--- src/rtl/id_ex_stage_pkg.sv ---
// Shared constants and types for the ID/EX pipeline register.
// Holds the opcode/funct encodings, the forwarding-source enum and the captured control struct.
package id_ex_stage_pkg;

    localparam logic [6:0] RTYPEOP   = 7'b0110011;
    localparam logic [6:0] ITYPEOP   = 7'b0010011;
    localparam logic [2:0] SRLFUNCT3 = 3'b101;

    typedef enum logic [1:0] {
        FWD_REG,
        FWD_EXMEM,
        FWD_MEMWB
    } fwd_sel_e;

    typedef struct packed {
        logic [6:0] opcode;
        logic [2:0] funct3;
        logic [6:0] funct7;
        logic       reg_write;
        logic       mem_read;
    } id_ex_t;

    // Shift-immediates carry their arithmetic/logical selector in imm[11:5].
    function automatic logic [6:0] capture_funct7(
        input logic [6:0] opcode,
        input logic [2:0] funct3,
        input logic [6:0] funct7,
        input logic [6:0] imm_hi
    );
        logic [6:0] result;
        result = 7'b0;
        if (opcode == RTYPEOP) begin
            result = funct7;
        end else if (opcode == ITYPEOP && funct3 == SRLFUNCT3) begin
            result = imm_hi;
        end
        return result;
    endfunction

endpackage

--- src/rtl/id_ex_stage_operand_forward.sv ---
// Per-operand forwarding mux: EX/MEM beats MEM/WB beats the stored register value.
// x0 is never forwarded, so a write to x0 upstream cannot corrupt a zero operand.
module operand_forward
    import id_ex_stage_pkg::*;
#(
    parameter int WIDTH   = 32,
    parameter int REGADDR = 5
) (
    input  logic [REGADDR-1:0] rs_addr,
    input  logic [WIDTH-1:0]   reg_data,
    input  logic [REGADDR-1:0] exmem_rd,
    input  logic               exmem_reg_write,
    input  logic [WIDTH-1:0]   exmem_result,
    input  logic [REGADDR-1:0] memwb_rd,
    input  logic               memwb_reg_write,
    input  logic [WIDTH-1:0]   memwb_result,
    output logic [WIDTH-1:0]   fwd_data
);

    fwd_sel_e sel;

    always_comb begin
        sel = FWD_REG;
        if (exmem_reg_write && exmem_rd == rs_addr && rs_addr != '0) begin
            sel = FWD_EXMEM;
        end else if (memwb_reg_write && memwb_rd == rs_addr && rs_addr != '0) begin
            sel = FWD_MEMWB;
        end
    end

    always_comb begin
        case (sel)
            FWD_EXMEM: fwd_data = exmem_result;
            FWD_MEMWB: fwd_data = memwb_result;
            default:   fwd_data = reg_data;
        endcase
    end

endmodule

--- src/rtl/id_ex_stage.sv ---
// ID/EX pipeline register feeding the execute ALU: captures decoded instructions,
// inserts load-use bubbles, refreshes held operands from MEM/WB and forwards operands.
module id_ex_stage
    import id_ex_stage_pkg::*;
#(
    parameter int WIDTH   = 32,
    parameter int REGADDR = 5
) (
    input  logic               clk,
    input  logic               rst,
    input  logic               flush,
    input  logic               id_valid,
    output logic               id_ready,
    input  logic [REGADDR-1:0] id_rs1_addr,
    input  logic [REGADDR-1:0] id_rs2_addr,
    input  logic [REGADDR-1:0] id_rd_addr,
    input  logic [WIDTH-1:0]   id_rs1_data,
    input  logic [WIDTH-1:0]   id_rs2_data,
    input  logic [WIDTH-1:0]   id_imm,
    input  logic [6:0]         id_opcode,
    input  logic [2:0]         id_funct3,
    input  logic [6:0]         id_funct7,
    input  logic               id_mem_read,
    input  logic               id_reg_write,
    input  logic [REGADDR-1:0] exmem_rd,
    input  logic               exmem_reg_write,
    input  logic [WIDTH-1:0]   exmem_result,
    input  logic [REGADDR-1:0] memwb_rd,
    input  logic               memwb_reg_write,
    input  logic [WIDTH-1:0]   memwb_result,
    output logic               ex_valid,
    input  logic               ex_ready,
    output logic [WIDTH-1:0]   ex_op1,
    output logic [WIDTH-1:0]   ex_op2,
    output logic [6:0]         ex_opcode,
    output logic [2:0]         ex_funct3,
    output logic [6:0]         ex_funct7,
    output logic [REGADDR-1:0] ex_rd,
    output logic               ex_reg_write,
    output logic               ex_mem_read,
    output logic [WIDTH-1:0]   ex_rs2_fwd
);

    logic               valid_reg;
    id_ex_t             ctrl_reg;
    id_ex_t             ctrl_next;
    logic [REGADDR-1:0] rs1_addr_reg;
    logic [REGADDR-1:0] rs2_addr_reg;
    logic [REGADDR-1:0] rd_reg;
    logic [WIDTH-1:0]   rs1_data_reg;
    logic [WIDTH-1:0]   rs2_data_reg;
    logic [WIDTH-1:0]   imm_reg;

    logic               adv;
    logic               haz;
    logic               refresh_rs1;
    logic               refresh_rs2;
    logic [WIDTH-1:0]   fwd_rs1;
    logic [WIDTH-1:0]   fwd_rs2;

    assign adv = ~valid_reg | ex_ready;

    // Load in EX whose destination is needed by the instruction in decode.
    assign haz = valid_reg & ctrl_reg.mem_read & (rd_reg != '0) &
                 ((rd_reg == id_rs1_addr) |
                  ((rd_reg == id_rs2_addr) & (id_opcode == RTYPEOP)));

    assign id_ready = ~rst & adv & ~haz & ~flush;

    assign refresh_rs1 = memwb_reg_write & (memwb_rd == rs1_addr_reg) & (rs1_addr_reg != '0);
    assign refresh_rs2 = memwb_reg_write & (memwb_rd == rs2_addr_reg) & (rs2_addr_reg != '0);

    always_comb begin
        ctrl_next           = '0;
        ctrl_next.opcode    = id_opcode;
        ctrl_next.funct3    = id_funct3;
        ctrl_next.funct7    = capture_funct7(id_opcode, id_funct3, id_funct7, id_imm[11:5]);
        ctrl_next.reg_write = id_reg_write;
        ctrl_next.mem_read  = id_mem_read;
    end

    always_ff @(posedge clk or posedge rst) begin
        if (rst) begin
            valid_reg    <= 1'b0;
            ctrl_reg     <= '0;
            rs1_addr_reg <= '0;
            rs2_addr_reg <= '0;
            rd_reg       <= '0;
            rs1_data_reg <= '0;
            rs2_data_reg <= '0;
            imm_reg      <= '0;
        end else if (flush || (adv && haz)) begin
            valid_reg          <= 1'b0;
            ctrl_reg.reg_write <= 1'b0;
            ctrl_reg.mem_read  <= 1'b0;
        end else if (adv) begin
            valid_reg <= id_valid;
            if (id_valid) begin
                ctrl_reg     <= ctrl_next;
                rs1_addr_reg <= id_rs1_addr;
                rs2_addr_reg <= id_rs2_addr;
                rd_reg       <= id_rd_addr;
                rs1_data_reg <= id_rs1_data;
                rs2_data_reg <= id_rs2_data;
                imm_reg      <= id_imm;
            end
        end else begin
            // Stalled: absorb values retiring now so they survive past the MEM/WB window.
            if (refresh_rs1) begin
                rs1_data_reg <= memwb_result;
            end
            if (refresh_rs2) begin
                rs2_data_reg <= memwb_result;
            end
        end
    end

    operand_forward #(
        .WIDTH   (WIDTH),
        .REGADDR (REGADDR)
    ) u_fwd_rs1 (
        .rs_addr         (rs1_addr_reg),
        .reg_data        (rs1_data_reg),
        .exmem_rd        (exmem_rd),
        .exmem_reg_write (exmem_reg_write),
        .exmem_result    (exmem_result),
        .memwb_rd        (memwb_rd),
        .memwb_reg_write (memwb_reg_write),
        .memwb_result    (memwb_result),
        .fwd_data        (fwd_rs1)
    );

    operand_forward #(
        .WIDTH   (WIDTH),
        .REGADDR (REGADDR)
    ) u_fwd_rs2 (
        .rs_addr         (rs2_addr_reg),
        .reg_data        (rs2_data_reg),
        .exmem_rd        (exmem_rd),
        .exmem_reg_write (exmem_reg_write),
        .exmem_result    (exmem_result),
        .memwb_rd        (memwb_rd),
        .memwb_reg_write (memwb_reg_write),
        .memwb_result    (memwb_result),
        .fwd_data        (fwd_rs2)
    );

    assign ex_valid     = valid_reg;
    assign ex_op1       = fwd_rs1;
    assign ex_op2       = (ctrl_reg.opcode == RTYPEOP) ? fwd_rs2 : imm_reg;
    assign ex_rs2_fwd   = fwd_rs2;
    assign ex_opcode    = ctrl_reg.opcode;
    assign ex_funct3    = ctrl_reg.funct3;
    assign ex_funct7    = ctrl_reg.funct7;
    assign ex_rd        = rd_reg;
    assign ex_reg_write = valid_reg & ctrl_reg.reg_write;
    assign ex_mem_read  = valid_reg & ctrl_reg.mem_read;

endmodule

--- config.mk ---
export PLATFORM = asap7
export DESIGN_NAME = id_ex_stage
export DESIGN_NICKNAME = d
export VERILOG_FILES = /design/src/rtl/id_ex_stage_pkg.sv /design/src/rtl/id_ex_stage_operand_forward.sv /design/src/rtl/id_ex_stage.sv
export SDC_FILE = /design/constraint.sdc
export NUM_CORES = 1
export LEC_CHECK = 0
export ABC_AREA = 1
export BUFFER_PORTS_ARGS = -buffer_cell BUFx2_ASAP7_75t_R
export CORE_MARGIN = 2
export CORE_UTILIZATION = 50
export CORNER = TC
export DETAILED_ROUTE_END_ITERATION = 6
export MAX_ROUTING_LAYER = M5
export PLACE_DENSITY = 0.8
export SKIP_LAST_GASP = 1
export SLEW_MARGIN = 20
export SYNTH_ARGS = -nofsm -noshare
export SYNTH_HDL_FRONTEND = slang
export SYNTH_SLANG_ARGS = --single-unit
--- constraint.sdc ---
# times in ps, capacitances in fF
create_clock -name clk -period 535 [get_ports clk]
set_input_delay 26.75 -clock clk [delete_from_list [all_inputs] [get_ports clk]]
set_output_delay 26.75 -clock clk [all_outputs]
set_load 0.5 [all_outputs]
# [Word-level counts from Yosys, hierarchy flattened]
# Cells that the tools add are included.
[totals] in_bits=211 output_inout_bits=122 wordCells=88 reg_bits=131
[classes] n_reduce_logical=22 muxes=20 n_eq_ne=15 bitwise=19
[ops] op="$mux 32" count=7
[ops] op="$pmux 32 s2" count=2
[ops] op="$eq 5x5->1" count=6
[ops] op="$reduce_bool 5->1" count=3
[ops] op="$eq 7x6->1 const B" count=2
[ops] op="$mux 2" count=7
[ops] op="$mux 7" count=2
[ops] op="$and 1x1->1" count=12
[ops] op="$logic_and 1x1->1" count=10
[ops] op="$reduce_and 3->1" count=3
[ops] op="$reduce_bool 2->1" count=4
[ops] op="$eq 7x5->1 const B" count=1
[ops] op="$not 1->1" count=5
[ops] op="$eq 2x1->1 const B" count=2
[ops] op="$eq 2x2->1 const B" count=2
[ops] op="$eq 3x3->1 const B" count=1
[ops] op="$mux 1" count=2
[ops] op="$ne 2x2->1 const B" count=1
[ops] op="$or 1x1->1" count=2
[ops] op="$reduce_and 2->1" count=1
[ops] op="$logic_or 1x1->1" count=1

# [Logic depth before layout (Yosys ltp)]
# Gate-level depths: netlist (run 1).
[logic_depth] ltp_word=8 ltp_mapped=12 ltp_nobuf=10

# [Hierarchy]
# Synthesis (run 1) repeated with hierarchy kept, for this count alone.
[hier_totals] hier_cells=1367 area_unflattened_um2=182.556
[by_module_without_submodules] module="id_ex_stage" area_each_um2=130.214 instances=1 seq_area_each_um2=49.659 cells_each=937
[by_module_without_submodules] module="operand_forward" area_each_um2=26.171 instances=2 seq_area_each_um2=0.000 cells_each=215

# [Least setup slack after synthesis (run 1)]
# OpenSTA, ideal clock, no wires.
[synth_path] path_type="input port to output port" startpoint="input rst" endpoint="output id_ready" path_slack_ps=4.7 stages=2 required_time_ps=508.2 n_path_buf=0 arrival_time_ps=503.6 path_cell_list="INVx1 AND3x1"
[synth_via] elab_chain_len=4
[synth_lines] item="start, declared" line="id_ex_stage.sv:10" source="input logic rst,"
[synth_lines] item="$not 1->1" line="id_ex_stage.sv:68" source="assign id_ready = ~rst & adv & ~haz & ~flush;"
[synth_lines] item="$and 1x1->1 (3 in a row)" line="id_ex_stage.sv:68"
[synth_lines] item="end, declared" line="id_ex_stage.sv:13" source="output logic id_ready,"
# No other way between the ends.

# [Final worst setup path (run 1)]
[layout_path] startpoint="register rs2_addr_reg[0]" endpoint="output ex_op2[19]"
[layout_via] elab_chain_len=8 elab_cells_between_ends=13 cone_classes="eq/ne: 4; mux: 4; reduce/logical: 5"
[layout_lines] item="start, declared" line="id_ex_stage.sv:48" source="logic [REGADDR-1:0] rs2_addr_reg;"
[layout_lines] item="start signal, assigned" line="id_ex_stage.sv:101" source="rs2_addr_reg <= id_rs2_addr;"
[layout_lines] item="$eq 5x5->1" line="id_ex_stage_operand_forward.sv:26" source="end else if (memwb_reg_write && memwb_rd == rs_addr && rs_addr != '0) begin"
[layout_lines] item="$logic_and 1x1->1 (2 in a row)" line="id_ex_stage_operand_forward.sv:26"
[layout_lines] item="$mux 2" line="id_ex_stage_operand_forward.sv:26"
[layout_lines] item="$mux 2 (*)" line="id_ex_stage_operand_forward.sv:24" source="if (exmem_reg_write && exmem_rd == rs_addr && rs_addr != '0) begin"
[layout_lines] item="$eq 2x2->1 / $eq 2x1->1 (equally long branches)" line="id_ex_stage_operand_forward.sv:32" source="case (sel)"
[layout_lines] item="$pmux 32 s2 (*)" line="id_ex_stage_operand_forward.sv:32"
[layout_lines] item="$mux 32 (*)" line="id_ex_stage.sv:150" source="assign ex_op2 = (ctrl_reg.opcode == RTYPEOP) ? fwd_rs2 : imm_reg;"
[layout_lines] item="end, declared" line="id_ex_stage.sv:34" source="output logic [WIDTH-1:0] ex_op2,"
# Mark *: on every way between the ends. The rest lies on a longest branch, timed or not.

==> results of run 1 <==
Yosys cell counts:
| cell type | number | area, um^2 |
|---|---|---|
| NAND3x1_ASAP7_75t_R | 74 | 11.9 |
| AND2x2_ASAP7_75t_R | 74 | 6.47 |
| OA21x2_ASAP7_75t_R | 61 | 6.23 |
| NAND2x2_ASAP7_75t_R | 1 | 0.146 |
| OAI21x1_ASAP7_75t_R | 140 | 16.3 |
| AO22x1_ASAP7_75t_R | 1 | 0.131 |
| NAND2x1_ASAP7_75t_R | 123 | 10.8 |
| AOI22x1_ASAP7_75t_R | 32 | 4.67 |
| BUFx2_ASAP7_75t_R | 72 | 5.25 |
| INVx2_ASAP7_75t_R | 2 | 0.117 |
| NOR2x1_ASAP7_75t_R | 75 | 6.56 |
| AO21x1_ASAP7_75t_R | 76 | 6.65 |
| INVx1_ASAP7_75t_R | 186 | 8.14 |
| BUFx4_ASAP7_75t_R | 1 | 0.102 |
| AND4x1_ASAP7_75t_R | 3 | 0.306 |
| NOR3x1_ASAP7_75t_R | 1 | 0.160 |
| AOI21x1_ASAP7_75t_R | 39 | 4.55 |
| INVx4_ASAP7_75t_R | 1 | 0.0875 |
| XOR2x2_ASAP7_75t_R | 14 | 2.25 |
| XNOR2x2_ASAP7_75t_R | 9 | 1.44 |
| OR4x1_ASAP7_75t_R | 3 | 0.306 |
| DFFASRHQNx1_ASAP7_75t_R | 131 | 49.7 |
| OR3x1_ASAP7_75t_R | 4 | 0.350 |
| NOR2x2_ASAP7_75t_R | 35 | 5.10 |
| BUFx4f_ASAP7_75t_R | 8 | 0.933 |
| TIEHIx1_ASAP7_75t_R | 1 | 0.0437 |
| AND2x4_ASAP7_75t_R | 1 | 0.146 |
| BUFx3_ASAP7_75t_R | 25 | 2.19 |
| AND3x1_ASAP7_75t_R | 94 | 8.22 |
| BUFx6f_ASAP7_75t_R | 5 | 0.729 |
cells in the final DEF, fill, tap and decap left out, drive strengths merged, types with 32 or more instances in the layout:
master     synthesis  layout
INV              189     198
OAI21            140     140
TIEHI              1     131
NAND2            124     124
NAND3             74      74
NOR2             110     110
DFFASRHQN        131     131
AOI21             39      39
AND2              75      75
AND3              94      94
BUF              111     556
OA21              61      61
AO21              76      76
AOI22             32      32
report_power, final:
part / internal [mW] / total [mW] / switching, mW
combinational: 0.206 / 0.429 / 0.224
sequential: 0.297 / 0.337 / 0.0398
clock: 0.175 / 0.307 / 0.132
cells by family after synthesis:
logic type / share of synthesized area
AO/OA/AOI/OAI: 0.241
XOR/XNOR: 0.0231
buffers and inverters: 0.110
flip-flops: 0.311
other: 0.000274
AND/OR/NAND/NOR: 0.315
per-stage QoR:
stage | power (mW) | hold WS, ps | utilization | setup slack (ps)
2_1_floorplan | 0.629 | 33.9 | - | 4.69
3_3_place_gp | 0.742 | 39.9 | 0.597 | 122
3_5_place_dp | 0.746 | 40.0 | 0.597 | 119
4_1_cts | 1.07 | 0.0521 | 0.654 | 24.4
5_1_grt | 1.11 | 0.668 | 0.655 | 4.38
6_report | 1.07 | 3.08 | 0.655 | 23.5
layer usage:
layer / vias up / GRT usage
M2: 7455 / 0.275
M3: 1305 / 0.230
M5: 0 / 0.0527
M4: 265 / 0.0431
M7: - / -
M6: 0 / -
M1: 5164 / -
worst register-to-register path, delay by kind of cell, from the launching register on:
kind	cells	stage delay, ps
flip-flops	1	86
AO/OA/AOI/OAI	2	143
AND/OR/NAND/NOR	2	39
buffers and inverters	2	122
final cells by class:
class | count | area share
inverter | 189 | 0.0410
multi-input combinational | 860 | 0.452
sequential | 131 | 0.242
clock buffer | 23 | 0.0213
tie | 131 | 0.0280
timing repair buffer | 533 | 0.192
tap | 130 | 0.0185
clock inverter | 9 | 0.00406
worst max path at each step:
| stage | to | slack, ps | cells after the start |
|---|---|---|---|
| 2_1_floorplan | id_ready | 5 | 2 |
| 3_3_place_gp | ex_op2[19] | 122 | 10 |
| 3_5_place_dp | ex_op2[19] | 119 | 9 |
| 4_1_cts | ex_op2[19] | 24 | 9 |
| 5_1_grt | ex_op2[21] | 4 | 10 |
| 6_report | ex_op2[19] | 24 | 10 |
==> results.sh, run 1 <==
export IMPL_run_status="completed"
export IMPL_seqCellArea_um2=49.7
export IMPL_io_pins=333
export IMPL_vdd_drop_max_uv=1970
export IMPL_wl_m4_um=733
export IMPL_synth_area_um2=160
export IMPL_r2r_start="ex_valid"
export IMPL_final_hold_viol_count=0
export IMPL_holdCritPathClass="in -> reg"
export IMPL_cp_num_buf_inv=2
export IMPL_wl_per_cell_um=2.48
export IMPL_area_taken_by_multi_input_logic_gates_um2=92.7
export IMPL_timing_worst_setup_path_type="reg -> out"
export IMPL_place_congestion=0.708
export IMPL_numClockSinks=131
export IMPL_tritoncts_clock_tree="done"
export IMPL_worst_slew_margin_rel=0.290
export IMPL_post_route_cells_drive_above_1_share=0.408
export IMPL_post_route_cell_area_um2=205
export IMPL_grt_max_degree=72
export IMPL_signed_area_change_from_the_synthesized_netlist_to_the_final_layout_pct=28.1
export IMPL_ys_seq_elements=131
export IMPL_drc_errors=0
export IMPL_fmax_ghz=1.96
export IMPL_final_setup_fails=0
export IMPL_register_to_register_setup_slack_ps=134
export IMPL_finish_cell_count_without_fillers=2006
export IMPL_htree_num_levels=4
export IMPL_wl_m2_um=1650
export IMPL_count_of_max_cap_constraint_violations=0
export IMPL_required_ps=508
export IMPL_global_route_usage_total=0.159
export IMPL_overflow=0
export IMPL_cts_buffers_inserted=17
export IMPL_timing_final_crit_share=0.956
export IMPL_yosysWarningCount=1
export IMPL_finalNetCount=2074
export IMPL_worstHoldStart="id_rs2_addr[1]"
export IMPL_worstRegToRegCells=6
export IMPL_crit_start="rs2_addr_reg[0]"
export IMPL_m3RoutedLength_um=2240
export IMPL_power_density_cell_area_nw_per_um2=5240
export IMPL_power_leakage_nw=151
export IMPL_critical_path_slowest_cell="NAND2x1_ASAP7_75t_R"
export IMPL_netlist_cell_types=30
export IMPL_via_count=14200
export IMPL_die_area_um2=479
export IMPL_top_layer="M5"
export IMPL_dp_cells=1797
export IMPL_cts_resized=0
export IMPL_postRouteWirelength_um=4980
export IMPL_clock_transition_at_path_regs_ps=17
export IMPL_io_buffers=332
export IMPL_grt_setup_unrepaired="false"
export IMPL_fp_dieH_um=21.9
export IMPL_viasPerCell=7.07
export IMPL_wire_length_of_the_first_global_routing_pass_um=7410
export IMPL_cell_chain_critical_path="AND2x2, OR3x1, NOR2x1, NAND2x1, NAND2x1, BUFx6f, OAI21x1, NOR2x1, AOI21x1, BUFx2"
export IMPL_num_antenna_cells=0
export IMPL_final_setup_skew_ps=6.83
export IMPL_cp_startpoint_kind="register"
export IMPL_crit_path_max_incr_delay_ps=78
export IMPL_timing_final_max_slew_violations=0
export IMPL_clkLatencyLatePin_ps=87
export IMPL_endpoint_kind="output port"
export IMPL_regToRegEndpoint="rs2_data_reg[2]"
export IMPL_cp_top_family="simple AND/OR/NAND/NOR gates"
export IMPL_cts_hold_buffers=174
export IMPL_design_core_area_um2=313
export IMPL_num_rows=65
export IMPL_post_dp_cell_area_um2=187
export IMPL_first_pass_iters=4
export IMPL_slew_worst_pin_ps=227
export IMPL_post_synth_inst_count=1292
export IMPL_route_antenna_remaining_nets=0
export IMPL_whs_path_depth=5
export IMPL_start_util=0.511
export IMPL_dp_hpwl_um=3700
export IMPL_dr_first_iter_drc_count=376
export IMPL_max_clock_buf_depth=2
export IMPL_ctsRootBufferMaster="BUFx4_ASAP7_75t_R"
export IMPL_critPathMaxFanout=19
export IMPL_first_global_vias=13000
export IMPL_hold_end="rs2_addr_reg[1]"
export IMPL_dieWidth_um=21.9
export IMPL_nFillCells=1577
export IMPL_synth_sequential_area_ratio=0.311
export IMPL_finalWorstPathRequiredPeriod_ps=511
export IMPL_post_synth_cell_area_avg_um2=0.124
export IMPL_timing_setup_tns_ps=0
export IMPL_post_cts_repair_setup_buffers=0
export IMPL_critical_path_arrival_ps=485
No activity file was read; power rests on OpenSTA's default activity.
==> run 2: changes to the inputs <==
--- a/config.mk
+++ b/config.mk
@@ -5,7 +5,6 @@
 export SDC_FILE = /design/constraint.sdc
 export NUM_CORES = 1
 export LEC_CHECK = 0
-export ABC_AREA = 1
 export BUFFER_PORTS_ARGS = -buffer_cell BUFx2_ASAP7_75t_R
 export CORE_MARGIN = 2
 export CORE_UTILIZATION = 50
@@ -17,4 +16,6 @@
 export SLEW_MARGIN = 20
 export SYNTH_ARGS = -nofsm -noshare
 export SYNTH_HDL_FRONTEND = slang
+export SYNTH_HIERARCHICAL = 1
+export SYNTH_MINIMUM_KEEP_SIZE = 0
 export SYNTH_SLANG_ARGS = --single-unit
==> run 2 against run 1 <==
Compared with the run above: die area is 0.90% lower; critical path depth decreased by 2; non-clock buffer count increased by 138; count of clock-buffer cells in the layout down 2; first-iteration DRC count rose by 17%; final cell count is 0.75% higher; synthesized cell count is 8.7% lower; wire length rose by 11%.
==> results.sh, run 2 <==
export IMPL_run_status="completed"
export IMPL_synth_top_cells_by_area="DFFASRHQNx1_ASAP7_75t_R (31%), AOI211x1_ASAP7_75t_R (7.1%), AOI22x1_ASAP7_75t_R (6.5%)"
export IMPL_slew_worst_pin_ps=245
export IMPL_drc_errors=0
export IMPL_num_antenna_cells=0
export IMPL_io_pins=333
export IMPL_mostFrequentLayoutCell="BUFx2_ASAP7_75t_R"
export IMPL_required_ps=508
export IMPL_finalNetCount=2089
export IMPL_critPathMaxFanout=39
export IMPL_first_global_vias=14000
export IMPL_yosys_area_top_type="DFFASRHQNx1_ASAP7_75t_R"
export IMPL_place_congestion=0.703
export IMPL_final_setup_fails=0
export IMPL_tritoncts_clock_tree="done"
export IMPL_grt_max_degree=90
export IMPL_nFillCells=1503
export IMPL_clkLatencyLatePin_ps=85
export IMPL_synth_area_um2=158
export IMPL_route_antenna_remaining_nets=0
export IMPL_cp_startpoint_kind="register"
export IMPL_signed_area_change_from_the_synthesized_netlist_to_the_final_layout_pct=34.4
export IMPL_ys_seq_elements=131
export IMPL_start_util=0.509
export IMPL_pre_cts_slack_ps=125
export IMPL_timing_final_crit_share=0.960
export IMPL_netlist_cell_types=40
export IMPL_global_route_usage_total=0.177
export IMPL_timing_worst_setup_path_type="reg -> out"
export IMPL_count_of_max_cap_constraint_violations=0
export IMPL_wl_m2_um=1680
export IMPL_fmax_ghz=1.95
export IMPL_viasPerCell=7.49
export IMPL_via_count=15100
export IMPL_final_setup_skew_ps=6.02
export IMPL_wl_m4_um=825
export IMPL_cts_resized=0
export IMPL_post_synth_cell_area_avg_um2=0.134
export IMPL_final_hold_viol_count=0
export IMPL_fp_dieH_um=21.8
export IMPL_post_route_cells_drive_above_1_share=0.492
export IMPL_endpoint_kind="output port"
export IMPL_timing_setup_tns_ps=0
export IMPL_post_synth_top_count_cell="INVx1_ASAP7_75t_R"
export IMPL_ctsRootBufferMaster="BUFx4_ASAP7_75t_R"
export IMPL_asyncSetResetFlopFracSynth=1.00
export IMPL_synth_sequential_area_ratio=0.314
export IMPL_holdCritPathClass="in -> reg"
export IMPL_m3RoutedLength_um=2720
export IMPL_grt_setup_unrepaired="false"
export IMPL_first_pass_iters=4
export IMPL_yosysTopAreaCellShare=0.314
export IMPL_dp_hpwl_um=4120
export IMPL_yosysWarningCount=34
export IMPL_area_taken_by_multi_input_logic_gates_um2=88.3
export IMPL_dieWidth_um=21.8
export IMPL_max_clock_buf_depth=2
export IMPL_cts_buffers_inserted=17
export IMPL_vdd_drop_max_uv=2340
export IMPL_wl_per_cell_um=2.73
export IMPL_overflow=0
export IMPL_final_cell_mix="BUFx2_ASAP7_75t_R (653), INVx1_ASAP7_75t_R (197), DFFASRHQNx1_ASAP7_75t_R (131), TIEHIx1_ASAP7_75t_R (131), OR3x1_ASAP7_75t_R (89)"
export IMPL_wire_length_of_the_first_global_routing_pass_um=8120
export IMPL_seqCellArea_um2=49.7
export IMPL_timing_final_max_slew_violations=0
export IMPL_dr_first_iter_drc_count=441
export IMPL_worst_slew_margin_rel=0.236
export IMPL_synth_top_cells_by_count="INVx1_ASAP7_75t_R (198), DFFASRHQNx1_ASAP7_75t_R (131), OR3x1_ASAP7_75t_R (89)"
export IMPL_io_buffers=332
export IMPL_synth_top_flop_cell="DFFASRHQNx1_ASAP7_75t_R"
export IMPL_power_leakage_nw=153
export IMPL_num_rows=65
export IMPL_finalWorstPathRequiredPeriod_ps=514
export IMPL_htree_num_levels=4
export IMPL_power_density_cell_area_nw_per_um2=5390
export IMPL_postLayoutSetupSlackWorst_ps=21.4
export IMPL_numClockSinks=131
export IMPL_die_area_um2=474
export IMPL_postRouteWirelength_um=5520
export IMPL_critical_path_arrival_ps=487
export IMPL_design_core_area_um2=311
export IMPL_post_synth_inst_count=1179
export IMPL_clock_transition_at_path_regs_ps=16
run 2: cell types whose count changed after synthesis, sizes merged, moves of 34 or more:
cell,change
NOR2,-71
NAND2,-121
AO21,-41
AOI22,+39
OAI21,-140
OR3,+85
AOI211,+64
NAND3,-72
OA22,+34
run 2: final timing paths:
| check | startpoint | endpoint | slack [ps] | depth (start not counted) |
|---|---|---|---|---|
| worst max-delay path | rs2_addr_reg[3] | ex_op2[25] | 21 | 8 |
| worst min-delay path | flush | rs1_data_reg[2] | 4 | 3 |
| worst max register to register | ex_valid | rs2_data_reg[13] | 118 | 7 |
| worst min register to register | rs1_data_reg[26] | rs1_data_reg[26] | 57 | 1 |
| max in group asynchronous | rst | rs2_data_reg[15] | 395 | 7 |
| min in group asynchronous | rst | rs1_addr_reg[0] | 8 | 5 |
run 2: area by class of cell:
cell class | instances | share of cell area
timing repair buffer | 671 | 0.237
multi-input combinational | 723 | 0.416
clock buffer | 21 | 0.0191
tie | 131 | 0.0270
clock inverter | 11 | 0.00721
tap | 130 | 0.0178
sequential | 131 | 0.234
inverter | 203 | 0.0425
run 2: cell families after synthesis:
logic type / Yosys count / share of synthesized area
AOI/OAI and AO/OA: 411 / 0.357
xor gates and xnor gates: 45 / 0.0463
buffers and inverters: 324 / 0.127
other: 1 / 0.000277
and+or+nand+nor: 267 / 0.155
DFF: 131 / 0.314
run 2: what timing repair did:
item,4_1_cts,5_1_grt
hold buffers,313,7
setup buffers,0,0
endpoints found under the hold margin,184,31
run 2: layer usage:
metal,vias up,part of all wire,track usage
M1,5340,-,-
M2,8063,0.30,0.272
M3,1522,0.49,0.284
M4,207,0.15,0.0581
M5,0,0.054,0.0465
M6,0,0,-
M7,-,0,-
run 2: stage by stage:
stage / cell area [um^2] / instances / util / power (mW) / hold slack, ps
finish: 212 / 2021 / 0.683 / 1.15 / 4.12
global route: 212 / 2021 / 0.683 / 1.18 / 0.417
CTS: 211 / 2012 / 0.679 / 1.14 / 0.0287
detailed placement: 183 / 1667 / 0.588 / 0.795 / 51.8
global placement: 183 / 1667 / 0.588 / 0.790 / 51.3
floorplan: 164 / 1309 / - / 0.674 / 32.8
run 2: worst max-delay path: stages (launching register included):
cell and delay [ps]:
DFFASRHQNx1_ASAP7_75t_R 67, INVx1_ASAP7_75t_R 29, OR5x1_ASAP7_75t_R 64, AND5x2_ASAP7_75t_R 60, BUFx6f_ASAP7_75t_R 49, AO22x1_ASAP7_75t_R 40
OA22x2_ASAP7_75t_R 29, AO21x1_ASAP7_75t_R 23, BUFx2_ASAP7_75t_R 20
run 2: power by group:
part	internal, mW	leakage [nW]	switching, mW
registers	0.317	24.5	0.0394
logic	0.247	121	0.238
clock network	0.168	7.39	0.136
total	0.732	153	0.413
==> run 3: changes to the inputs <==
--- a/config.mk
+++ b/config.mk
@@ -6,9 +6,9 @@
 export NUM_CORES = 1
 export LEC_CHECK = 0
 export BUFFER_PORTS_ARGS = -buffer_cell BUFx2_ASAP7_75t_R
-export CORE_MARGIN = 2
 export CORE_UTILIZATION = 50
 export CORNER = TC
+export CTS_BUF_LIST = BUFx8_ASAP7_75t_R BUFx16f_ASAP7_75t_R
 export DETAILED_ROUTE_END_ITERATION = 6
 export MAX_ROUTING_LAYER = M5
 export PLACE_DENSITY = 0.8
==> run 3 against run 2 <==
Compared with the run above: fmax is 2.6% higher; die area shrank 18%; register-to-register slack worse by 11 ps; sequential cell count unchanged; sequential power hardly changed; global-route usage up 2.2 points; first-iteration DRC count decreased by 20%; critical path depth down 1; clock power grew 30%; setup slack improved by 13 ps; combinational power down 3%; design area is 1.5% lower.
==> results.sh, run 3 (synthesis gave the netlist of run 2 again) <==
export IMPL_run_status="completed"
export IMPL_hold_ws_ps=0.781
export IMPL_num_rows=65
export IMPL_timing_final_max_slew_violations=0
export IMPL_io_pins=333
export IMPL_clkLatencyLatePin_ps=80
export IMPL_count_of_max_cap_constraint_violations=0
export IMPL_crit_path_max_incr_delay_ps=81
export IMPL_overflow=0
export IMPL_post_route_cells_drive_above_1_share=0.474
export IMPL_required_ps=508
export IMPL_timing_worst_setup_path_type="reg -> out"
export IMPL_tritoncts_clock_tree="done"
export IMPL_num_antenna_cells=0
export IMPL_dp_cells=1670
export IMPL_cell_chain_critical_path="INVx1, XNOR2x2, AND2x2, BUFx6f, AND3x1, OA31x2, BUFx2"
export IMPL_post_route_cell_area_um2=209
export IMPL_cp_startpoint_kind="register"
export IMPL_start_util=0.509
export IMPL_cts_buffers_inserted=17
export IMPL_critical_path_slowest_cell="AND2x2_ASAP7_75t_R"
export IMPL_final_setup_skew_ps=7.65
export IMPL_fp_dieH_um=19.8
export IMPL_wl_m2_um=1580
export IMPL_mostFrequentLayoutCell="BUFx2_ASAP7_75t_R"
export IMPL_endpoint_kind="output port"
export IMPL_route_antenna_remaining_nets=0
export IMPL_power_leakage_nw=150
export IMPL_htree_num_levels=4
export IMPL_vdd_drop_max_uv=3540
export IMPL_die_area_um2=391
export IMPL_io_buffers=332
export IMPL_dr_first_iter_drc_count=353
export IMPL_via_count=14700
export IMPL_critical_path_arrival_ps=474
export IMPL_numClockSinks=131
export IMPL_slew_worst_pin_ps=259
export IMPL_timing_setup_tns_ps=0
export IMPL_worst_slew_margin_rel=0.191
export IMPL_holdCritPathClass="in -> reg"
export IMPL_cts_resized=0
export IMPL_dp_hpwl_um=3660
export IMPL_dieWidth_um=19.8
export IMPL_place_congestion=0.710
export IMPL_worstRegToRegCells=6
export IMPL_design_core_area_um2=311
export IMPL_global_route_usage_total=0.199
export IMPL_postLayoutCoreUtil=0.673
export IMPL_post_dp_cell_area_um2=183
export IMPL_m3RoutedLength_um=2490
export IMPL_finalWorstPathRequiredPeriod_ps=501
export IMPL_whs_path_depth=4
export IMPL_power_density_cell_area_nw_per_um2=5840
export IMPL_critPathMaxFanout=27
export IMPL_post_cts_repair_setup_buffers=0
export IMPL_wl_per_cell_um=2.57
export IMPL_ctsRootBufferMaster="BUFx8_ASAP7_75t_R"
export IMPL_final_setup_fails=0
export IMPL_wl_m4_um=684
export IMPL_timing_final_crit_share=0.936
export IMPL_top_layer="M5"
export IMPL_grt_setup_unrepaired="false"
export IMPL_max_clock_buf_depth=2
export IMPL_finalNetCount=2025
export IMPL_grt_max_degree=71
export IMPL_final_hold_viol_count=0
export IMPL_first_pass_iters=4
export IMPL_signed_area_change_from_the_synthesized_netlist_to_the_final_layout_pct=32.3
export IMPL_postRouteWirelength_um=5020
export IMPL_finish_cell_count_without_fillers=1957
export IMPL_wire_length_of_the_first_global_routing_pass_um=7430
export IMPL_viasPerCell=7.51
export IMPL_clock_transition_at_path_regs_ps=14
export IMPL_first_global_vias=13600
export IMPL_fmax_ghz=2.00
export IMPL_final_cell_mix="BUFx2_ASAP7_75t_R (587), INVx1_ASAP7_75t_R (197), DFFASRHQNx1_ASAP7_75t_R (131), TIEHIx1_ASAP7_75t_R (131), OR3x1_ASAP7_75t_R (89)"
export IMPL_drc_errors=0
run 3: cell count changes in the layout (fill, tap and decap cells not counted), sizes merged:
cell     before  now
INV         212  214
CKINVDC       2    3
BUF         692  625
run 3: power breakdown:
part,internal [mW],switching (mW)
clock,0.234,0.160
sequential,0.318,0.0395
combinational,0.239,0.232
total,0.791,0.432
run 3: through the flow:
stage	worst slack [ps]	power (mW)
after global placement	135	0.786
after CTS	39.3	1.22
after global routing	22.5	1.25
after floorplan	155	0.674
final	34.3	1.22
after detailed placement	127	0.791
run 3: timing repair:
action,in CTS,in global routing
hold endpoints to repair,200,2
hold buffers,253,2
setup endpoints to repair,0,0
run 3: layout make-up:
| class | count | area [um^2] |
|---|---|---|
| tie cells | 131 | 5.73 |
| flip-flops and latches | 131 | 49.7 |
| clock buffers | 18 | 5.48 |
| multi-input cells | 723 | 88.3 |
| repair buffers | 607 | 45.1 |
| fillers | 1452 | 102 |
| inverters | 203 | 9.03 |
| well taps | 130 | 3.79 |
| clock inverters | 14 | 2.13 |
run 3: critical path: cells and delay by family (launching register included):
family / cells / cell delay [ps]
flops: 1 / 67
compound gates: 1 / 28
simple gates: 2 / 118
buf+inv: 3 / 102
xor+xnor: 1 / 57
run 3: metal layers:
metal  track usage  vias to the layer above
M2           0.321                     7862
M3           0.323                     1407
M5          0.0508                        0
M7               -                        -
M6               -                        0
M4          0.0493                      212
M1               -                     5213
run 3: final timing paths:
check                            startpoint               end  slack [ps]
max                         rs1_addr_reg[0]        ex_op1[21]          34
min                          id_rs2_data[3]   rs2_data_reg[3]         0.8
max reg2reg                        ex_rd[0]  rs2_data_reg[23]         106
min reg2reg                rs1_data_reg[31]  rs1_data_reg[31]          57
max in group asynchronous               rst   rs1_data_reg[5]         357
min in group asynchronous               rst       ctrl_reg[0]          10
